--- src/rtl/serial_mag_compare_ctrl_pkg.sv ---
// Shared types and constants for the nibble-serial magnitude comparator.
package serial_mag_compare_ctrl_pkg;

    localparam int NIBBLE = 4;

    typedef enum logic [1:0] {
        IDLE    = 2'd0,
        COMPARE = 2'd1,
        DONE    = 2'd2
    } state_t;

    // One-hot cascade result: equal / less / greater.
    typedef struct packed {
        logic e;
        logic l;
        logic g;
    } cmp_res_t;

    function automatic int nib_count(input int width);
        return width / NIBBLE;
    endfunction

endpackage

--- src/rtl/serial_mag_compare_ctrl_comp4.sv ---
// 4-bit cascadable magnitude comparator; cascade inputs only matter when a == b.
module comp4 (
    input  logic [3:0] a,
    input  logic [3:0] b,
    input  logic       inE,
    input  logic       inL,
    input  logic       inG,
    output logic       outE,
    output logic       outL,
    output logic       outG
);

    always_comb begin
        outE = 1'b0;
        outL = 1'b0;
        outG = 1'b0;
        if (a > b) begin
            outG = 1'b1;
        end else if (a < b) begin
            outL = 1'b1;
        end else begin
            outE = inE;
            outL = inL;
            outG = inG;
        end
    end

endmodule

--- src/rtl/serial_mag_compare_ctrl.sv ---
// Compares two WIDTH-bit operands one nibble per cycle, MS nibble first,
// exiting as soon as a nibble differs.
module serial_mag_compare_ctrl
    import serial_mag_compare_ctrl_pkg::*;
#(
    parameter int WIDTH = 16
) (
    input  logic                            clk,
    input  logic                            rst,
    input  logic                            start,
    input  logic                            signed_mode,
    input  logic [WIDTH-1:0]                a,
    input  logic [WIDTH-1:0]                b,
    output logic                            busy,
    output logic                            done,
    output logic                            eq,
    output logic                            lt,
    output logic                            gt,
    output logic [$clog2(WIDTH/NIBBLE):0]   nibbles_used
);

    localparam int NNIB  = nib_count(WIDTH);
    localparam int IDX_W = (NNIB > 1) ? $clog2(NNIB) : 1;
    localparam int CNT_W = $clog2(NNIB) + 1;

    state_t             state_reg;
    logic [WIDTH-1:0]   a_reg;
    logic [WIDTH-1:0]   b_reg;
    logic               signed_reg;
    logic [IDX_W-1:0]   idx_reg;
    logic [CNT_W-1:0]   cnt_reg;
    logic               eq_reg;
    logic               lt_reg;
    logic               gt_reg;

    logic [NIBBLE-1:0]  a_nib [NNIB];
    logic [NIBBLE-1:0]  b_nib [NNIB];
    logic [NIBBLE-1:0]  a_sel;
    logic [NIBBLE-1:0]  b_sel;
    cmp_res_t           res;

    // Flipping the sign bit of the top nibble maps two's-complement order
    // onto unsigned order, so the rest of the datapath stays unsigned.
    genvar gi;
    generate
        for (gi = 0; gi < NNIB; gi++) begin : g_nib
            if (gi == NNIB - 1) begin : g_msn
                assign a_nib[gi] = {a_reg[gi*NIBBLE+3] ^ signed_reg, a_reg[gi*NIBBLE +: 3]};
                assign b_nib[gi] = {b_reg[gi*NIBBLE+3] ^ signed_reg, b_reg[gi*NIBBLE +: 3]};
            end else begin : g_lsn
                assign a_nib[gi] = a_reg[gi*NIBBLE +: NIBBLE];
                assign b_nib[gi] = b_reg[gi*NIBBLE +: NIBBLE];
            end
        end
    endgenerate

    assign a_sel = a_nib[idx_reg];
    assign b_sel = b_nib[idx_reg];

    comp4 u_comp4 (
        .a    (a_sel),
        .b    (b_sel),
        .inE  (1'b1),
        .inL  (1'b0),
        .inG  (1'b0),
        .outE (res.e),
        .outL (res.l),
        .outG (res.g)
    );

    always_ff @(posedge clk) begin
        if (rst) begin
            state_reg  <= IDLE;
            a_reg      <= '0;
            b_reg      <= '0;
            signed_reg <= 1'b0;
            idx_reg    <= '0;
            cnt_reg    <= '0;
            eq_reg     <= 1'b0;
            lt_reg     <= 1'b0;
            gt_reg     <= 1'b0;
        end else begin
            case (state_reg)
                IDLE: begin
                    if (start) begin
                        a_reg      <= a;
                        b_reg      <= b;
                        signed_reg <= signed_mode;
                        idx_reg    <= IDX_W'(NNIB - 1);
                        cnt_reg    <= '0;
                        eq_reg     <= 1'b0;
                        lt_reg     <= 1'b0;
                        gt_reg     <= 1'b0;
                        state_reg  <= COMPARE;
                    end
                end
                COMPARE: begin
                    cnt_reg <= cnt_reg + CNT_W'(1);
                    if (res.l) begin
                        lt_reg    <= 1'b1;
                        eq_reg    <= 1'b0;
                        gt_reg    <= 1'b0;
                        state_reg <= DONE;
                    end else if (res.g) begin
                        gt_reg    <= 1'b1;
                        eq_reg    <= 1'b0;
                        lt_reg    <= 1'b0;
                        state_reg <= DONE;
                    end else if (idx_reg == '0) begin
                        eq_reg    <= 1'b1;
                        lt_reg    <= 1'b0;
                        gt_reg    <= 1'b0;
                        state_reg <= DONE;
                    end else begin
                        idx_reg <= idx_reg - IDX_W'(1);
                    end
                end
                DONE: begin
                    state_reg <= IDLE;
                end
                default: begin
                    state_reg <= IDLE;
                end
            endcase
        end
    end

    assign busy         = (state_reg == COMPARE);
    assign done         = (state_reg == DONE);
    assign eq           = eq_reg;
    assign lt           = lt_reg;
    assign gt           = gt_reg;
    assign nibbles_used = cnt_reg;

endmodule

--- config.mk ---
export PLATFORM = ihp-sg13g2
export DESIGN_NAME = serial_mag_compare_ctrl
export DESIGN_NICKNAME = d
export VERILOG_FILES = /design/src/rtl/serial_mag_compare_ctrl_pkg.sv /design/src/rtl/serial_mag_compare_ctrl_comp4.sv /design/src/rtl/serial_mag_compare_ctrl.sv
export SDC_FILE = /design/constraint.sdc
export NUM_CORES = 1
export LEC_CHECK = 0
export BUFFER_PORTS_ARGS = -buffer_cell sg13g2_buf_2
export CAP_MARGIN = 40
export CORE_MARGIN = 20
export CORE_UTILIZATION = 32
export CTS_BUF_LIST = sg13g2_buf_4
export CTS_CLUSTER_SIZE = 6
export DETAILED_ROUTE_END_ITERATION = 16
export GPL_ROUTABILITY_DRIVEN = 0
export SETUP_SLACK_MARGIN = 0.05
export SLEW_MARGIN = 20
export SYNTH_ARGS = -nofsm -noshare
export SYNTH_HDL_FRONTEND = slang
export SYNTH_SLANG_ARGS = --single-unit
--- constraint.sdc ---
create_clock -name clk -period 1.93 [get_ports clk]
set_input_delay 0.386 -clock clk [delete_from_list [all_inputs] [get_ports clk]]
set_output_delay 0.386 -clock clk [all_outputs]
set_load 0.05 [all_outputs]
* After elaboration in Yosys (flattened, before gate mapping) *
Cells that the tools add are included.

storage, ports and cells
  output and inout bits = 8
  input bits = 36
  register bits = 43

operators by class
  multiplexer cells = 33
  add/subtract/negate cells = 2
  eq/ne operators = 7
  reductions and logical operators = 8
  magnitude comparators = 3
  bitwise gates (word level) = 3

operators with widths
  kind                                                                 count
  4-bit binary-select mux with 2-bit select                            2
  2-bit 2-to-1 mux                                                     8
  4-bit 2-to-1 mux                                                     4
  1-bit 2-to-1 mux                                                     12
  2-bit != test (second input constant)                                4
  2-bit one-hot mux with 2 select lines                                2
  1-bit one-hot mux with 2 select lines                                3
  3-bit one-hot mux with 2 select lines                                1
  2-bit AND reduction                                                  3
  5-bit AND reduction                                                  1
  4-bit > comparator                                                   1
  2-bit logical NOT                                                    2
  4-bit less-than comparator                                           1
  4-bit by 1-bit != test with 1-bit output (second input constant)     1
  3-bit by 1-bit adder with 3-bit output (second input constant)       1
  3-bit >= comparator (second input constant)                          1
  3-bit 2-to-1 mux                                                     1
  2-bit NOT with 3-bit output                                          1
  3-bit AND reduction                                                  1
  2-bit by 1-bit == test with 1-bit output (second input constant)     1
  2-bit == test (second input constant)                                1
  2-bit nonzero test                                                   1
  2-bit by 1-bit subtractor with 2-bit output (second input constant)  1
  1-bit bitwise XOR                                                    2

* Longest topological paths before layout *
Gate-level depths: netlist of run 1.

  depth in word-level cells = 9
  depth in mapped cells = 10
  depth with buffers taken out = 7

* Modules after synthesis *
A second synthesis of run 1 with hierarchy kept.

unflattened totals
  cell total of the unflattened synthesis = 231
  area total of the unflattened synthesis = 4015.2 µm²

modules (own cells, without submodules)
  module                   area each (µm²)  instances  cells an instance  sequential area each (µm²)
  serial_mag_compare_ctrl  3810.2           1          212                2106.5
  comp4                    205.0            1          19                 0.0

* Least setup slack after synthesis of run 1 *
No wires, ideal clock.

  kind = register -> register
  from = register idx_reg[0]
  to = register lt_reg, in the netlist lt
  setup slack = 0.574 ns
  cell stages (with the launch flop) = 10
  data arrival time = 1.239 ns
  setup time = 0.117 ns
  path through = dfrbpq_1 buf_16 mux4_1 xor2_1 nor4_2 o21ai_1 buf_4 o21ai_1 and3_1 a21o_1

between the ends
  cells in the longest elaborated chain, start to end = 9
  elaborated cells on any way between the ends = 18
  classes of those cells = 2 x order compare; 1 x eq/ne; 12 x mux; 1 x bitwise; 2 x reduce/logical

ends and longest elaborated chain
  what                                                                                                  RTL line                                                                  RTL
  from (decl)                                                                                           serial_mag_compare_ctrl.sv:30                                             logic [IDX_W-1:0] idx_reg;
  from (signal assigned)                                                                                serial_mag_compare_ctrl.sv:89                                             idx_reg <= IDX_W'(NNIB - 1);
  from (signal assigned)                                                                                serial_mag_compare_ctrl.sv:115                                            idx_reg <= idx_reg - IDX_W'(1);
  2-bit NOT with 3-bit output (implied by the code)                                                     serial_mag_compare_ctrl.sv:57, serial_mag_compare_ctrl.sv:58
  4-bit binary-select mux with 2-bit select (on tied branches)                                          serial_mag_compare_ctrl.sv:57, serial_mag_compare_ctrl.sv:58
  4-bit 2-to-1 mux (on tied branches) (2 in a row)                                                      serial_mag_compare_ctrl.sv:57, serial_mag_compare_ctrl.sv:58
  4-bit less-than comparator / 4-bit > comparator (equally long branches)                               serial_mag_compare_ctrl_comp4.sv:19, serial_mag_compare_ctrl_comp4.sv:17
  1-bit 2-to-1 mux (on tied branches)                                                                   serial_mag_compare_ctrl_comp4.sv:19, serial_mag_compare_ctrl_comp4.sv:17
  1-bit 2-to-1 mux (on tied branches)                                                                   serial_mag_compare_ctrl_comp4.sv:17, serial_mag_compare_ctrl.sv:104
  4-bit by 1-bit != test with 1-bit output (no source line) / 1-bit 2-to-1 mux (equally long branches)  --
  3-bit AND reduction (no source line) / 1-bit one-hot mux with 2 select lines (equally long branches)  --
  to (signal assigned)                                                                                  serial_mag_compare_ctrl.sv:80                                             lt_reg <= 1'b0;
  to (signal assigned)                                                                                  serial_mag_compare_ctrl.sv:92                                             lt_reg <= 1'b0;
  to (signal assigned)                                                                                  serial_mag_compare_ctrl.sv:100                                            lt_reg <= 1'b1;
  to (decl)                                                                                             serial_mag_compare_ctrl.sv:33                                             logic lt_reg;

Parallel ways exist; a longest one is shown, timed or not. The select of a mux whose other input is x is not followed.
A chain may end at the register's enable or synchronous reset.

* Worst setup path after layout of run 1 *
  from = register idx_reg[0]
  to = register idx_reg[0]

between the ends
  cells in the longest elaborated chain, start to end = 9
  elaborated cells on any way between the ends = 22
  classes of those cells = 1 x add/sub; 2 x order compare; 3 x eq/ne; 13 x mux; 1 x bitwise; 2 x reduce/logical

ends and longest elaborated chain
  what                                                          RTL line                                                      RTL
  2-bit NOT with 3-bit output (implied by the code)             serial_mag_compare_ctrl.sv:57, serial_mag_compare_ctrl.sv:58
  4-bit binary-select mux with 2-bit select (on tied branches)  serial_mag_compare_ctrl.sv:57, serial_mag_compare_ctrl.sv:58
  4-bit 2-to-1 mux (on tied branches) (2 in a row)              serial_mag_compare_ctrl.sv:57, serial_mag_compare_ctrl.sv:58
  4-bit less-than comparator                                    serial_mag_compare_ctrl_comp4.sv:19                           end else if (a < b) begin
  1-bit 2-to-1 mux                                              serial_mag_compare_ctrl_comp4.sv:19
  1-bit 2-to-1 mux                                              serial_mag_compare_ctrl_comp4.sv:17                           if (a > b) begin
  2-bit != test (no source line)                                --
  5-bit AND reduction (no source line)                          --

Parallel ways exist; a longest one is shown, timed or not. The select of a mux whose other input is x is not followed.

==> out/metrics.cfg, run 1 <==
[outcome]
outcome = finished, final reports clean

[synthesis]
netlist.area_leader.share_pct = 51.7
synth-simple-area-share_pct = 20.6
muxShareOfSynthArea_pct = 6.60
yosysUniqueCellTypes = 29
synth-xor-area-share_pct = 1.43
yosys-top-cells-area = dfrbpq_1 (52%), nand2_1 (13%), a21oi_1 (8.5%)
synth_top_area_cell = dfrbpq_1
synth_ff_type = dfrbpq_1
synth_top_cells_by_count = nand2_1 (72), dfrbpq_1 (43), a21oi_1 (38), o21ai_1 (14), buf_1 (12)
synth_cells = 243
synth_seq_cells = 43
synth_warnings = 1
syn_area_per_cell_um2 = 16.8
ys_seq_area_share_pct = 51.7
synth.most_common_cell = nand2_1
synth_compound_area_share_pct = 14.1
synth_comb_area_leader = simple AND/OR/NAND/NOR gates
syn_area_um2 = 4070

[global_route]
grt_overflow_total = 0
grt_pass1_wl_mm = 12.2
grt_max_degree = 9
grt_pass1_vias = 1930
grt_usage_pct = 4.66
antenna_found_initial = 0

[setup_path]
critPathKind = reg -> reg
cp.arrival_ns = 1.83
cp-end-kind = flip-flop
max_stage_delay_ns = 0.38
slowest_stage = dfrbpq_1
cp_cell_sequence = buf_1 > buf_1 > a21o_1 > and3_1 > o21ai_1 > buf_1 > a22oi_1 > nand2b_1 > a21oi_1
cp_common_cell = buf_1
cp_max_fo = 8
critPathRequiredTime_ns = 2.03
start_kind = flip-flop

[power]
power-per-cell-area_nw_per_um2 = 432
p_leak_nw = 476
ir_drop_mv = 5.03
power.total_mw = 2.11

[floorplan]
chipWidth_um = 153
die_h_um = 153
tapCellCount = 0
die-area_um2 = 23300
core_region_area_um2 = 12300
std_cell_rows = 29
num_io_pins = 44
start_util_pct = 33.1

[sta]
setup_tns_ns = 0
hold_viol_final = 0
maxSlewViolCount = 0
drv_fanout = 0
fin_crit_sh_pct = 89.2
min_period_ns = 1.72
setup_viol = 0
maxSlewHeadroom_pct = 87.7
skew_ns = 0.00733
fmax_mhz = 581
tightestPinTransition_ns = 0.309
whs_ns = 0.295
rsz0062_at_grt = no

[placed_design]
post-dp-hpwl_mm = 6.15
io_buffers = 43

[cts]
clock-root-buffer = buf_4
cts_buffer_depth = 2
clock_latency_ns = 0.23
tritoncts = built
numClockSinks = 43
hold_buffers = 0
htreeDepth = 3
clk_pin_slew_ns = 0.05
postCtsSetupBuffers = 0
cts_buffers = 9
post_cts_resized = 0

[finish]
nNetsFinal = 378
layout-drive-gt1-share_pct = 16.5
area_growth_pct = 19.8
diodes = 0

[routing]
drt_pass1_iterations = 4
routed.top_layer = Metal4
wl_metal3_mm = 3.17
wl_metal4_um = 62
ant_nets = 0
first_iter_violations = 121
viasPerCell = 5.25
post_drt_wl_per_cell_um = 21.8
routed_wl_mm = 7.51
wl_metal2_mm = 4.28
num_vias = 1811
drc_errors = 0

[hold_path]
min_path_type = reg -> reg

[job]
cap_violations = 0

==> report_power, final <==
part,switching (mW),internal [mW]
Sequential,0.0443,1.30
Clock,0.201,0.179
Combinational,0.206,0.175
==> per-stage QoR <==
stage | area [um2] | utilization [%] | cells | setup WS, ns
3_3_place_gp | 4720 | 38.3 | 331 | 0.267
4_1_cts | 4880 | 39.6 | 345 | 0.196
2_1_floorplan | 4380 | - | 285 | 0.574
3_5_place_dp | 4720 | 38.3 | 331 | 0.227
6_report | 4880 | 39.6 | 345 | 0.209
5_1_grt | 4880 | 39.6 | 345 | 0.0862
==> cells by family (layout without fill, tap and decap cells) <==
kind of cell / after synthesis / count (layout)
other: 1 / 43
flip-flops: 43 / 43
buffers and inverters: 22 / 82
XOR/XNOR: 4 / 4
AND/OR/NAND/NOR: 105 / 105
multiplexers: 8 / 8
AO/OA/AOI/OAI: 60 / 60
==> layout make-up <==
class	count	area, um2
fill	805	7430
sequential	43	2110
multi-input combinational	177	1740
timing repair buffer	62	530
tie	43	312
clock buffer	9	131
inverter	6	32.7
clock inverter	5	27.2
==> layer usage <==
layer / track usage [%] / up-vias
Metal1: - / 1027
Metal2: 12.1 / 766
Metal3: 7.16 / 18
Metal4: 0 / 0
Metal5: 0 / -
==> placed cells by master (no fill, tap or decap) <==
cell type and count:
nand2_1 72, buf_2 44, dfrbpq_1 43, tiehi 43, a21oi_1 38, buf_1 18, o21ai_1 14, inv_1 11
nor2_1 9, buf_4 9, nand3_1 8, mux4_1 6, a21o_1 4, nand2b_1 4, mux2_2 2, xnor2_1 2
and3_1 2, xor2_1 2, nor3_1 2, a22oi_1 2, a221oi_1 2, nand3b_1 2, nor2b_2 1, nor2b_1 1
nor4_2 1, and2_1 1, or2_1 1, or3_1 1
==> worst max-delay path, delay by kind of cell (launching register included) <==
family	cells	cell delay [ns]
and+or+nand+nor	2	0.22
DFF	1	0.38
AOI/OAI and AO/OA	4	0.49
buffers and inverters	3	0.52
==> worst paths after layout <==
check	start	endpoint	slack, ns	depth (start not counted)
setup / recovery	idx_reg[0]	idx_reg[0]	0.21	9
hold / removal	gt	gt	0.30	2
setup reg to reg	idx_reg[0]	idx_reg[0]	0.21	9
hold reg to reg	gt	gt	0.30	2
Power figures use the tool's default switching activity.
==> run 2, diff against run 1 <==
Settings changed: CORE_MARGIN 20 to unset.
==> out/metrics.cfg, run 2 (same netlist as run 1, synthesis figures left out) <==
[cts]
htreeDepth = 3
postCtsSetupBuffers = 0
clock_latency_ns = 0.23
post_cts_resized = 0
numClockSinks = 43
clk_pin_slew_ns = 0.04
tritoncts = built
hold_buffers = 0
cts_buffer_depth = 2
cts_buffers = 9
clock-root-buffer = buf_4

[finish]
area_growth_pct = 20.3
seqCellArea_um2 = 2110
nNetsFinal = 381
diodes = 0
multiInputGateArea_um2 = 1740
final_common_cell = nand2_1
layout_common_cells = nand2_1 (72), dfrbpq_1 (43), tiehi (43), buf_2 (43), a21oi_1 (38)
layout-drive-gt1-share_pct = 16.1
fin_area_um2 = 4900
nFillCells = 811

[sta]
hold_viol_final = 0
maxSlewHeadroom_pct = 87.9
maxSlewViolCount = 0
setup_viol = 0
drv_fanout = 0
fin_crit_sh_pct = 88.0
fmax_mhz = 589
min_period_ns = 1.70
rsz0062_at_grt = no
skew_ns = 0.00364
tightestPinTransition_ns = 0.303
setup_tns_ns = 0

[setup_path]
slowest_stage = dfrbpq_1
cp_cell_sequence = buf_1 > mux2_2 > o21ai_1 > and3_1 > o21ai_1 > o21ai_1 > and3_1 > a21o_1
start_kind = flip-flop
max_stage_delay_ns = 0.37
timing.rr.start = idx_reg[0]
cp.arrival_ns = 1.81
rrSetupSlack_ns = 0.23
cp_max_fo = 8
critPathRequiredTime_ns = 2.04
cp_common_cell = o21ai_1
critPathKind = reg -> reg
reg2reg_to = lt
cp-end-kind = flip-flop
cp-endpoint = lt
ff2ff_path_depth = 8
cp-startpoint = idx_reg[0]

[routing]
num_vias = 1832
wl_metal2_mm = 4.18
wl_metal3_mm = 3.00
drc_errors = 0
routed_wl_mm = 7.34
drt_pass1_iterations = 4
ant_nets = 0
wl_metal4_um = 161
post_drt_wl_per_cell_um = 21.1
viasPerCell = 5.26
first_iter_violations = 78

[global_route]
grt_overflow_total = 0
grt_pass1_wl_mm = 11.8
grt_usage_pct = 4.81
grt_pass1_vias = 1914
antenna_found_initial = 0
grt_max_degree = 9

[power]
ir_drop_mv = 5.73
p_leak_nw = 474
power.total_mw = 2.11
power-per-cell-area_nw_per_um2 = 431

[floorplan]
start_util_pct = 33.1
die-area_um2 = 21800
core_region_area_um2 = 12300
std_cell_rows = 29
num_io_pins = 44
chipWidth_um = 148
die_h_um = 148
tapCellCount = 0

[placed_design]
place_area_um2 = 4740
io_buffers = 43
post-dp-hpwl_mm = 5.95

[outcome]
outcome = finished, final reports clean

[hold_path]
min_path_type = reg -> reg

[job]
cap_violations = 0

-- run 2: cell count changes in the layout (fill, tap and decap cells not counted), sizes merged --
cell	delta
buf	+3
-- run 2: final cells by class --
type	count	share of cell area (%)
clock buffer	9	2.67
tie	43	6.37
sequential	43	43.0
multi-input combinational	177	35.5
inverter	6	0.667
clock inverter	5	0.556
timing repair buffer	65	11.2
-- run 2: report_power, final --
group          switching (mW)  internal (mW)  total [mW]
Sequential             0.0454           1.30        1.35
Clock                   0.201          0.179       0.380
Combinational           0.206          0.177       0.382
Total                   0.452           1.66        2.11
-- run 2: layer usage --
metal	vias up	part of all wire, %	track usage (%)
Metal4	0	2.2	0
Metal3	27	41	7.01
Metal1	1028	-	-
Metal5	-	0	0
Metal2	777	57	13.0
-- run 2: how the worst min path moves through the flow --
| stage | depth (start not counted) | from | slack [ns] | to |
|---|---|---|---|---|
| after global placement | 2 | a_reg[6] | 0.29 | a_reg[6] |
| after CTS | 2 | gt | 0.30 | gt |
| after detailed placement | 2 | gt | 0.29 | gt |
| after floorplan | 2 | a_reg[4] | 0.28 | a_reg[4] |
| after global routing | 3 | b[6] | 0.30 | b_reg[6] |
| final | 2 | b_reg[11] | 0.30 | b_reg[11] |
-- run 2: critical path, delay by kind of cell (launching register included) --
| kind | cells | cell delay, ns |
|---|---|---|
| AND/OR/NAND/NOR | 2 | 0.28 |
| buffers and inverters | 1 | 0.23 |
| flip-flops | 1 | 0.37 |
| multiplexers | 1 | 0.24 |
| AO/OA/AOI/OAI | 4 | 0.47 |
-- run 2: per-stage QoR --
stage	instances	worst slack (ns)	hold slack (ns)	utilization [%]
finish	348	0.232	0.301	39.8
global route	348	0.0742	0.301	39.8
CTS	348	0.213	0.302	39.8
detailed placement	334	0.241	0.288	38.5
global placement	334	0.269	0.287	38.5
floorplan	285	0.574	0.277	-
